$ cat config.mk
export PLATFORM = asap7
export DESIGN_NAME = vga_timing_gen
export DESIGN_NICKNAME = d
export VERILOG_FILES = /design/src/rtl/vga_params_pkg.sv /design/src/rtl/vga_timing_gen_clk_div_strobe.sv /design/src/rtl/vga_timing_gen.sv
export SDC_FILE = /design/constraint.sdc
export NUM_CORES = 1
export LEC_CHECK = 0
export BUFFER_PORTS_ARGS = -buffer_cell BUFx2_ASAP7_75t_R
export CAP_MARGIN = 0
export CORE_AREA = 1 1 12.1 12.3
export CORNER = BC
export CTS_BUF_LIST = BUFx4_ASAP7_75t_R
export CTS_CLUSTER_DIAMETER = 10
export CTS_CLUSTER_SIZE = 12
export DETAILED_ROUTE_END_ITERATION = 10
export DIE_AREA = 0 0 13.1 13.3
export GPL_ROUTABILITY_DRIVEN = 0
export HOLD_SLACK_MARGIN = 8.0
export PLACE_DENSITY = 0.51
export SLEW_MARGIN = 40
export SYNTH_ARGS = -nofsm -noshare
export SYNTH_HDL_FRONTEND = slang
export SYNTH_SLANG_ARGS = --single-unit
export TNS_END_PERCENT = 20
$ cat constraint.sdc
# times in ps, capacitances in fF
create_clock -name clk -period 240 [get_ports clk]
set_input_delay 48 -clock clk [delete_from_list [all_inputs] [get_ports clk]]
set_output_delay 48 -clock clk [all_outputs]
set_load 0.5 [all_outputs]
$ cat src/rtl/vga_params_pkg.sv
// ============================================================================
// Module      : vga_params (package)
// Description : 640x480@60 Hz raster timing constants shared by the timing
//               generator and the downstream colour stage, plus a small
//               inclusive range-test helper used by the visible-area decodes.
// Revision    : 1.0 - initial release
// ============================================================================
`default_nettype none

package vga_params;

  localparam int COUNT_W         = 10;

  localparam int VGA_CLK_DIV     = 4;
  localparam int VGA_H_TOTAL     = 800;
  localparam int VGA_H_SYNC      = 96;
  localparam int VGA_H_VIS_START = 144;
  localparam int VGA_H_VIS_END   = 783;
  localparam int VGA_V_TOTAL     = 525;
  localparam int VGA_V_SYNC      = 2;
  localparam int VGA_V_VIS_START = 35;
  localparam int VGA_V_VIS_END   = 514;

  // Inclusive unsigned window test on counter-width values.
  function automatic logic in_range(input logic [COUNT_W-1:0] v,
                                    input logic [COUNT_W-1:0] lo,
                                    input logic [COUNT_W-1:0] hi);
    return (v >= lo) && (v <= hi);
  endfunction

endpackage

`default_nettype wire

$ cat src/rtl/vga_timing_gen_clk_div_strobe.sv
// ============================================================================
// Module      : clk_div_strobe
// Description : Modulo-CLK_DIV counter producing a registered one-clock
//               strobe on every wrap.
//   clk      in  system clock
//   rst      in  synchronous active-high reset
//   o_tick   out combinational "wrap happens on this edge" (counter enable)
//   o_pix_en out registered strobe, high for the clock after each wrap
// Revision    : 1.0 - initial release
// ============================================================================
`default_nettype none

module clk_div_strobe #(
  parameter int CLK_DIV = 4      // must be >= 2
) (
  input  logic clk,
  input  logic rst,
  output logic o_tick,
  output logic o_pix_en
);

  localparam int DIV_W = (CLK_DIV > 2) ? $clog2(CLK_DIV) : 1;
  localparam logic [DIV_W-1:0] c_last = DIV_W'(CLK_DIV - 1);

  logic [DIV_W-1:0] r_div_cnt;
  logic             r_pix_en;
  logic             w_wrap;

  assign w_wrap = (r_div_cnt == c_last);

  always_ff @(posedge clk) begin
    if (rst) begin
      r_div_cnt <= '0;
      r_pix_en  <= 1'b0;
    end else begin
      r_pix_en  <= w_wrap;
      r_div_cnt <= w_wrap ? '0 : r_div_cnt + 1'b1;
    end
  end

  // The counters downstream update on the same edge that raises o_pix_en,
  // so they need the pre-register wrap condition as their enable.
  assign o_tick   = w_wrap;
  assign o_pix_en = r_pix_en;

endmodule

`default_nettype wire

$ cat src/rtl/vga_timing_gen.sv
// ============================================================================
// Module      : vga_timing_gen
// Description : VGA raster timing generator. Divides clk down to a pixel
//               strobe, runs horizontal/vertical counters and registers the
//               sync, visible-area and line/frame markers in the same stage
//               as the counters, so every output describes the hCount/vCount
//               presented alongside it.
//   clk         in  system clock
//   rst         in  synchronous active-high reset
//   pix_en      out one-clock pixel strobe every CLK_DIV clocks
//   hCount      out horizontal position 0..H_TOTAL-1
//   vCount      out vertical position 0..V_TOTAL-1
//   hSync       out active-low horizontal sync
//   vSync       out active-low vertical sync
//   bright      out visible-window flag
//   line_start  out one-clock pulse when hCount becomes 0
//   frame_start out one-clock pulse when hCount and vCount both become 0
//   frame_count out completed frames, mod 256
// Revision    : 1.0 - initial release
// ============================================================================
`default_nettype none

module vga_timing_gen
  import vga_params::*;
#(
  parameter int CLK_DIV     = VGA_CLK_DIV,
  parameter int H_TOTAL     = VGA_H_TOTAL,
  parameter int H_SYNC      = VGA_H_SYNC,
  parameter int H_VIS_START = VGA_H_VIS_START,
  parameter int H_VIS_END   = VGA_H_VIS_END,
  parameter int V_TOTAL     = VGA_V_TOTAL,
  parameter int V_SYNC      = VGA_V_SYNC,
  parameter int V_VIS_START = VGA_V_VIS_START,
  parameter int V_VIS_END   = VGA_V_VIS_END
) (
  input  logic               clk,
  input  logic               rst,
  output logic               pix_en,
  output logic [COUNT_W-1:0] hCount,
  output logic [COUNT_W-1:0] vCount,
  output logic               hSync,
  output logic               vSync,
  output logic               bright,
  output logic               line_start,
  output logic               frame_start,
  output logic [7:0]         frame_count
);

  localparam logic [COUNT_W-1:0] c_h_last  = COUNT_W'(H_TOTAL - 1);
  localparam logic [COUNT_W-1:0] c_v_last  = COUNT_W'(V_TOTAL - 1);
  localparam logic [COUNT_W-1:0] c_h_sync  = COUNT_W'(H_SYNC);
  localparam logic [COUNT_W-1:0] c_v_sync  = COUNT_W'(V_SYNC);
  localparam logic [COUNT_W-1:0] c_h_vis_s = COUNT_W'(H_VIS_START);
  localparam logic [COUNT_W-1:0] c_h_vis_e = COUNT_W'(H_VIS_END);
  localparam logic [COUNT_W-1:0] c_v_vis_s = COUNT_W'(V_VIS_START);
  localparam logic [COUNT_W-1:0] c_v_vis_e = COUNT_W'(V_VIS_END);

  logic               w_tick;
  logic               w_h_last;
  logic               w_v_last;
  logic [COUNT_W-1:0] w_h_nxt;
  logic [COUNT_W-1:0] w_v_nxt;

  logic [COUNT_W-1:0] r_h_count;
  logic [COUNT_W-1:0] r_v_count;
  logic               r_h_sync;
  logic               r_v_sync;
  logic               r_bright;
  logic               r_line_start;
  logic               r_frame_start;
  logic [7:0]         r_frame_count;

  clk_div_strobe #(
    .CLK_DIV (CLK_DIV)
  ) u_div (
    .clk      (clk),
    .rst      (rst),
    .o_tick   (w_tick),
    .o_pix_en (pix_en)
  );

  assign w_h_last = (r_h_count == c_h_last);
  assign w_v_last = (r_v_count == c_v_last);

  // Next counter values; the decodes below are taken from these so the
  // registered sync/bright line up with the registered counters.
  always_comb begin
    w_h_nxt = r_h_count;
    w_v_nxt = r_v_count;
    if (w_tick) begin
      if (w_h_last) begin
        w_h_nxt = '0;
        w_v_nxt = w_v_last ? '0 : r_v_count + 1'b1;
      end else begin
        w_h_nxt = r_h_count + 1'b1;
      end
    end
  end

  always_ff @(posedge clk) begin
    if (rst) begin
      r_h_count     <= '0;
      r_v_count     <= '0;
      r_h_sync      <= 1'b0;
      r_v_sync      <= 1'b0;
      r_bright      <= 1'b0;
      r_line_start  <= 1'b0;
      r_frame_start <= 1'b0;
      r_frame_count <= '0;
    end else begin
      // Markers are single-clock: cleared on every edge that is not a wrap.
      r_line_start  <= w_tick && w_h_last;
      r_frame_start <= w_tick && w_h_last && w_v_last;
      if (w_tick) begin
        r_h_count <= w_h_nxt;
        r_v_count <= w_v_nxt;
        r_h_sync  <= (w_h_nxt >= c_h_sync);
        r_v_sync  <= (w_v_nxt >= c_v_sync);
        r_bright  <= in_range(w_h_nxt, c_h_vis_s, c_h_vis_e) &&
                     in_range(w_v_nxt, c_v_vis_s, c_v_vis_e);
        if (w_h_last && w_v_last) begin
          r_frame_count <= r_frame_count + 8'd1;
        end
      end
    end
  end

  assign hCount      = r_h_count;
  assign vCount      = r_v_count;
  assign hSync       = r_h_sync;
  assign vSync       = r_v_sync;
  assign bright      = r_bright;
  assign line_start  = r_line_start;
  assign frame_start = r_frame_start;
  assign frame_count = r_frame_count;

endmodule

`default_nettype wire

After elaboration in Yosys (flattened, before gate mapping)
Cells that the tools add are included.
Widths: inputs -> output; s select.
{"block": "word_totals", "reg_bits": 36, "latch_bits": 0, "output_inout_bits": 34, "inputBits": 2, "rom_bits": 0, "ramBits": 0, "mem_count": 0, "elab_cells": 36}
{"block": "op_classes", "n_lt_le_gt_ge": 6, "n_eq_ne": 3, "multipliers": 0, "bitwise_logic": 0, "n_shift": 0, "div_mod_pow": 0, "reduce_logical": 8, "addsub": 4, "n_mux": 5}
{"cell": "$mux 10", "count": 5}
{"cell": "$add 10x1->10 const B", "count": 2}
{"cell": "$eq 10x10->1 const B", "count": 2}
{"cell": "$le 10x10->1 const B", "count": 2}
{"cell": "$ge 10x2->1 const B", "count": 1}
{"cell": "$ge 10x6->1 const B", "count": 1}
{"cell": "$ge 10x7->1 const B", "count": 1}
{"cell": "$ge 10x8->1 const B", "count": 1}
{"cell": "$add 8x1->8 const B", "count": 1}
{"cell": "$logic_and 1x1->1", "count": 6}
{"cell": "$add 2x1->2 const B", "count": 1}
{"cell": "$eq 2x2->1 const B", "count": 1}
{"cell": "$reduce_and 2->1", "count": 1}
{"cell": "$reduce_or 2->1", "count": 1}

Longest topological paths before layout
Gate-level depths: netlist of the first run.
{"block": "depth", "ltp_word": 7, "depth_mapped": 8, "ltp_nobuf": 6}

By module
A second synthesis of the first run with hierarchy kept.
{"block": "hier_totals", "cells_unflattened": 227, "hier_area_um2": 28.110}
{"module": "vga_timing_gen", "cells_per_inst": 216, "n_inst": 1, "seq_area_each_um2": 9.623, "area_per_inst_um2": 26.521}
{"module": "clk_div_strobe", "cells_per_inst": 11, "n_inst": 1, "seq_area_each_um2": 0.875, "area_per_inst_um2": 1.589}

Worst setup path after synthesis of the first run
Ideal clock, no wire load.
{"block": "synth_timing", "path_kind": "reg-to-reg", "startpoint": "register u_div.r_div_cnt[0]", "endpoint": "register r_frame_count[7] (netlist: frame_count[7])", "path_stages_with_launch": 8, "synth_period_minus_slack_ps": 244.3, "setup_ps": 14.9, "path_buffers": 1, "required_ps": 225.1, "path_slack_ps": -4.3, "arrival_ps": 229.4, "path_cell_list": "DFFHQNx1 -> OR5x1 -> BUFx6f -> OR2x2 -> OR5x1 -> OR5x1 -> XNOR2x1 -> AND2x4"}
{"block": "synth_between", "elab_chain_cells": 2}
{"item": "start, declared", "line": "vga_timing_gen_clk_div_strobe.sv:25", "text": "logic [DIV_W-1:0] r_div_cnt;"}
{"item": "start signal, assigned", "line": "vga_timing_gen_clk_div_strobe.sv:37", "text": "r_div_cnt <= w_wrap ? '0 : r_div_cnt + 1'b1;"}
{"item": "$eq 2x2->1", "line": "vga_timing_gen_clk_div_strobe.sv:29", "text": "assign w_wrap = (r_div_cnt == c_last);"}
{"item": "$reduce_and 2->1 (no source line)"}
{"item": "end signal, assigned", "line": "vga_timing_gen.sv:122", "text": "r_frame_count <= r_frame_count + 8'd1;"}
{"item": "end, declared", "line": "vga_timing_gen.sv:71", "text": "logic [7:0] r_frame_count;"}
No other way between the ends.
A chain may end at the register's enable or synchronous reset.

Worst setup path in the final report of the first run
{"block": "layout_timing", "startpoint": "register r_v_count[3] (netlist: vCount[3])", "endpoint": "register r_frame_count[7] (netlist: frame_count[7])"}
{"block": "layout_between", "elab_chain_cells": 3}
{"item": "start, declared", "line": "vga_timing_gen.sv:65", "text": "logic [COUNT_W-1:0] r_v_count;"}
{"item": "start signal, assigned", "line": "vga_timing_gen.sv:116", "text": "r_v_count <= w_v_nxt;"}
{"item": "$eq 10x10->1", "line": "vga_timing_gen.sv:83", "text": "assign w_v_last = (r_v_count == c_v_last);"}
{"item": "$logic_and 1x1->1", "line": "vga_timing_gen.sv:121", "text": "if (w_h_last && w_v_last) begin"}
{"item": "$reduce_and 2->1 (no source line)"}
No other way between the ends.

==> flow_summary_export.csv, run 1 <==
group,metric,value,unit
timing,max_freq,4510,MHz
grt,top_usage_layer,"M2",
timing,min_period_over_period,92.5,%
final_layout,final_net_count,305,
clock_tree,clock_path_buffers,2,
grt,grt_start_max_net_pins,18,
logic_synthesis,synth.most_common_cell,"INVx1",
floorplan,initial_core_utilization,24.6,%
floorplan,die_h,13.3,um
final_layout,layout-area-overhead-vs-synth,24.3,%
critical_path,crit_type,"reg -> reg",
clock_tree,cts-resized-gates,0,
logic_synthesis,synth_xor_xnor_area_share,4.88,%
critical_path,worstReg2RegEnd,"frame_count[7]$_SDFFE_PP0P_",
floorplan,io_pins,36,
final_layout,final_util,30.6,%
logic_synthesis,synthesis.area,30.2,sq um
drt,first_pass_iteration_count_of_the_detailed_router,4,
timing,finalWorstPathRequiredPeriod,222,ps
critical_path,timing.critical_path.to_type,"register",
clock_tree,cell_chosen_for_the_clock_root,"BUFx4",
hold_path,timing.hold.worst.class,"in -> reg",
timing,max-slew-margin-rel,86.2,%
logic_synthesis,main_combinational_cell_family_by_area_after_synthesis,"simple AND/OR/NAND/NOR gates",
critical_path,r2r_slack,18,ps
grt,grt.overflow.total,0,
timing,finalSetupViolations,0,
grt,first_global_vias,2261,
logic_synthesis,sequential_share_of_the_synthesized_area,34.8,%
drt,detail_route.wirelength,653,um
clock_tree,htree_levels,2,
logic_synthesis,netlist_top_cells_area,"DFFHQNx1, AND3x1, INVx1",
logic_synthesis,syn_avg_cell_area,0.124,sq um
drt,drt.antenna.violating_nets,0,
clock_tree,tritoncts,"done",
logic_synthesis,synth.yosys.warnings,1,
hold_path,worstHoldStart,"rst",
clock_tree,numCtsBuffers,5,
timing,final_sum_of_negative_setup_slack,0,ps
placement,preCtsSetupSlack,14.5,ps
logic_synthesis,synth_top_cells_by_count,"INVx1, DFFHQNx1, AND3x1",
critical_path,cp-startpoint,"vCount[3]$_SDFFE_PP0P_",
drt,wl_per_cell,1.69,um
grt,m4_capacity_usage_during_global_routing,1.33,%
critical_path,timing.critical_path.arrival,264,ps
floorplan,fp.dieArea,174,sq um
pwr,cell_area_power_density,10400,nW/um^2
timing,finalHoldViolCount,0,
timing,maxSlewViolCount,0,
critical_path,start_kind,"register",
clock_tree,cts.reportedPaths.clkPinSlew,19,ps
drt,num_vias,2332,
critical_path,rr_startpoint,"vCount[3]$_SDFFE_PP0P_",
grt,grt_first_pass_wirelength,1.04,mm
floorplan,die-width,13.1,um
placement,detailed_place.area,36.8,sq um
grt,grt_use_m2,10.5,%
grt,track_usage,4.62,%
clock_tree,cts-hold-fix-buffers,0,
drt,avgViaCountPerCell,6.04,
final_layout,layout-drive-gt1-share,39.8,%
logic_synthesis,synth_top_area_share,34.8,%
clock_tree,tritoncts_num_sinks,36,
final_layout,design_area,37.5,sq um
pwr,power.leakage,26.2,nW
clock_tree,clk_latency,42,ps
floorplan,placement_rows,41,
logic_synthesis,yosysTopAreaCell,"DFFHQNx1",
logic_synthesis,yosys_register_bits,36,
logic_synthesis,cells_after_synth,244,
timing,worst-slew-pin-transition,44.1,ps
critical_path,worstPathRequired,282,ps
pwr,peakVddDrop,2.73,mV
drt,drt_iter0_drc,18,
logic_synthesis,yosys_most_used_dff,"DFFHQNx1",
drt,detail_route.drc_violations,0,
critical_path,crit_fanout,5,
logic_synthesis,synth_compound_area_share,14.2,%
run_status,status,"completed",
critical_path,worst-r2r-cell-count,6,
logic_synthesis,synth-simple-area-share,37.4,%
timing,fin_ws,18.1,ps
critical_path,worst_setup_path_endpoint,"frame_count[7]$_SDFFE_PP0P_",
pwr,total_power,391,uW
clock_tree,cts_setup_buffers,0,
grt,global_routing_usage_on_m3,9.20,%
placement,post-dp-hpwl,513,um
floorplan,core_area,123,sq um
timing,clock-skew-final,2.88,ps
placement,port_buffers,35,
logic_synthesis,synth_fp_nets,246,
logic_synthesis,postSynth.asyncResetShare,0,%
logic_synthesis,netlist-cell-type-count,37,
job,drv.max_cap_violation_count,0,
logic_synthesis,synth_fa_ha_area_share,0,%
timing,grt_setup_unrepaired,"false",
final_layout,antenna-diode-count,0,
-- sequential cells by signal (all words and copies together), names as in the netlist --
name             cells
bright               1
frame_count          8
hSync                1
frame_start          1
line_start           1
vCount              10
vSync                1
u_div.r_div_cnt      2
hCount              10
u_div.o_pix_en       1
-- how the worst min path moves through the flow --
stage | end | slack, ps | depth (start not counted)
finish | hCount[5]$_SDFFE_PP0P_ | 35 | 3
global placement | frame_count[6]$_SDFFE_PP0P_ | 48 | 2
detailed placement | frame_count[6]$_SDFFE_PP0P_ | 48 | 2
floorplan | frame_count[2]$_SDFFE_PP0P_ | 46 | 2
CTS | hCount[5]$_SDFFE_PP0P_ | 35 | 3
global route | hCount[5]$_SDFFE_PP0P_ | 36 | 3
-- power by group --
part           internal, mW  leakage, nW  total, mW  switching [mW]
logic               0.00816         19.7     0.0172         0.00904
clock network        0.0637        0.554      0.146          0.0819
registers             0.227         5.93      0.228        0.000908
total                 0.299         26.2      0.391          0.0918
-- routing by layer --
metal	routed length (um)	vias up
M7	0	-
M6	0	0
M5	20	0
M4	35	26
M3	314	99
M2	283	1257
M1	-	950
-- metrics by stage --
step / hold WS (ps) / std cells
final: 35.2 / 386
after floorplan: 45.8 / 244
after global routing: 35.9 / 386
after global placement: 47.7 / 378
after CTS: 34.6 / 386
after detailed placement: 47.6 / 378
-- layout make-up --
type	count	area, sq um
multi-input combinational	158	17.0
clock buffer	6	0.612
fill	613	85.0
tap	82	2.39
clock inverter	2	0.146
inverter	40	1.75
sequential	36	10.5
timing repair buffer	62	5.09
-- cell usage in the layout (no fill, tap or decap), types with 2 or more instances in the layout --
master    instances
AND2x2           13
AND3x1           23
AND5x1            3
AO21x1            7
AO31x2            3
AO32x1            2
BUFx2            35
BUFx3            24
BUFx4             6
BUFx6f            3
DFFHQNx1         36
INVx1            40
NAND2x1          14
NAND3x1           3
NOR2x1            9
NOR3x1            4
OA211x2           4
OA21x2            7
OAI21x1           4
OR2x2             8
OR3x1            15
OR4x1            11
OR4x2             2
OR5x1             6
XNOR2x1           2
XNOR2x2           6
-- logic make-up (layout without fill, tap and decap cells) --
group | after synthesis | in the layout
simple gates | 116 | 116
xor+xnor | 9 | 9
buf+inv | 50 | 110
flops | 36 | 36
compound gates | 33 | 33
-- critical path: stages, from the launching register on --
cell	delay, ps
DFFHQNx1	49
OR2x2	24
OR5x1	33
OR5x1	44
OR5x1	38
XNOR2x1	19
AND2x4	14
Power figures use the tool's default switching activity.
==> inputs of run 2 (changes only) <==
Settings changed: CAP_MARGIN 0 to not set, CTS_CLUSTER_SIZE 12 to 10, RECOVER_POWER set to 50.
==> flow_summary_export.csv, run 2 (synthesis results as in run 1) <==
group,metric,value,unit
grt,track_usage,4.62,%
critical_path,master_of_the_slowest_instance_on_the_critical_path,"DFFHQNx1",
drt,num_vias,2330,
critical_path,cp-startpoint,"vCount[3]$_SDFFE_PP0P_",
pwr,cell_area_power_density,10400,nW/um^2
critical_path,critPathMostFrequentCell,"OR5x1",
pwr,peakVddDrop,2.73,mV
timing,finalSetupViolations,0,
run_status,status,"completed",
floorplan,core_area,123,sq um
critical_path,sum_of_buffers_and_inverters_on_the_critical_path,0,
hold_path,timing.hold.worst.class,"in -> reg",
final_layout,layout-drive-gt1-share,39.8,%
final_layout,layout-area-overhead-vs-synth,24.0,%
critical_path,crit_fanout,5,
critical_path,crit_type,"reg -> reg",
floorplan,io_pins,36,
clock_tree,tritoncts,"done",
critical_path,crit_chain,"OR2x2 -> OR5x1 -> OR5x1 -> OR5x1 -> XNOR2x1 -> AND2x4",
timing,clock-skew-final,2.89,ps
clock_tree,clk_latency,42,ps
drt,detail_route.wirelength,654,um
clock_tree,tritoncts_num_sinks,36,
grt,first_global_vias,2261,
critical_path,rr_startpoint,"vCount[3]$_SDFFE_PP0P_",
final_layout,multi_input_area,17.0,sq um
final_layout,final-seq-area,10.5,sq um
placement,post-dp-hpwl,513,um
critical_path,worstReg2RegEnd,"frame_count[7]$_SDFFE_PP0P_",
timing,max_freq,4510,MHz
floorplan,die_h,13.3,um
clock_tree,htree_levels,2,
timing,max-slew-margin-rel,86.2,%
clock_tree,cts-resized-gates,0,
timing,fin_hold_ws,35.0,ps
critical_path,worst-r2r-cell-count,6,
clock_tree,cts.reportedPaths.clkPinSlew,19,ps
clock_tree,cts-hold-fix-buffers,0,
final_layout,final_cell_count_no_fill,386,
grt,grt.overflow.total,0,
clock_tree,cell_chosen_for_the_clock_root,"BUFx4",
timing,min_period_over_period,92.5,%
critical_path,start_kind,"register",
critical_path,timing.critical_path.arrival,264,ps
timing,grt_setup_unrepaired,"false",
floorplan,initial_core_utilization,24.6,%
placement,place.detailed.instances,378,
floorplan,placement_rows,41,
clock_tree,clock_path_buffers,2,
floorplan,fp.dieArea,174,sq um
final_layout,fillCellCount,615,
hold_path,worst_hold_path.num_cells,3,
critical_path,cell_family_with_the_largest_share_of_critical_path_delay,"simple AND/OR/NAND/NOR gates",
critical_path,r2r_slack,18,ps
hold_path,worstHoldStart,"rst",
placement,port_buffers,35,
pwr,power.leakage,25.9,nW
clock_tree,numCtsBuffers,5,
timing,finalHoldViolCount,0,
drt,drt_iter0_drc,18,
drt,wl_per_cell,1.69,um
pwr,total_power,391,uW
job,drv.max_cap_violation_count,0,
drt,detail_route.drc_violations,0,
drt,first_pass_iteration_count_of_the_detailed_router,4,
timing,final_sum_of_negative_setup_slack,0,ps
timing,maxSlewViolCount,0,
final_layout,layout_common_cells,"BUFx2, INVx1, DFFHQNx1, AND3x1, BUFx3",
final_layout,antenna-diode-count,0,
drt,avgViaCountPerCell,6.04,
timing,worst-slew-pin-transition,44.1,ps
clock_tree,cts_setup_buffers,0,
floorplan,die-width,13.1,um
drt,drt.antenna.violating_nets,0,
final_layout,final_net_count,305,
grt,grt_first_pass_wirelength,1.04,mm
critical_path,delay_of_the_slowest_critical_path_stage,49,ps
grt,grt_start_max_net_pins,18,
final_layout,final_common_cell,"BUFx2",
timing,finalWorstPathRequiredPeriod,222,ps
hold_path,hold_path_end,"hCount[5]$_SDFFE_PP0P_",
critical_path,worstPathRequired,282,ps
critical_path,timing.critical_path.to_type,"register",
-- run 2: cell count changes in the layout (fill, tap and decap cells not counted) --
cell / change
BUFx2: +7
BUFx3: -7
-- run 2: worst min-delay path: stages --
cell and delay (ps):
BUFx2 11, BUFx3 17, NOR2x1 11
-- run 2: worst max path at each step --
stage                                        to  cells past startpoint
finish              frame_count[7]$_SDFFE_PP0P_                      6
global route                bright$_SDFFE_PP0P_                      8
CTS                 frame_count[7]$_SDFFE_PP0P_                      6
detailed placement          bright$_SDFFE_PP0P_                      8
global placement    frame_count[7]$_SDFFE_PP0P_                      6
floorplan           frame_count[7]$_SDFFE_PP0P_                      7
-- run 2: final cells by class --
| cell class | count | area share (%) |
|---|---|---|
| well taps | 82 | 6.39 |
| flip-flops and latches | 36 | 28.0 |
| clock buffers | 6 | 1.64 |
| clock inverters | 2 | 0.390 |
| multi-input cells | 158 | 45.5 |
| repair buffers | 62 | 13.3 |
| inverters | 40 | 4.67 |
-- run 2: routing by layer --
| metal | vias up | track usage [%] | wire [um] |
|---|---|---|---|
| M2 | 1257 | 10.5 | 283 |
| M6 | 0 | 0 | 0 |
| M7 | - | 0 | 0 |
| M3 | 97 | 9.20 | 315 |
| M1 | 950 | - | - |
| M4 | 26 | 1.33 | 35 |
| M5 | 0 | 1.49 | 20 |
-- run 2: metrics by stage --
step | instance area (sq um) | util [%] | setup WS [ps]
global route | 37.4 | 30.5 | 9.96
global placement | 36.8 | 30.0 | 16.9
CTS | 37.5 | 30.6 | 18.6
finish | 37.4 | 30.5 | 18.1
floorplan | 30.2 | - | 0.246
detailed placement | 36.8 | 30.0 | 14.5
-- run 2: power breakdown --
group | internal [mW] | switching (mW)
Sequential | 0.227 | 0.000872
Clock | 0.0637 | 0.0819
Combinational | 0.00770 | 0.00902
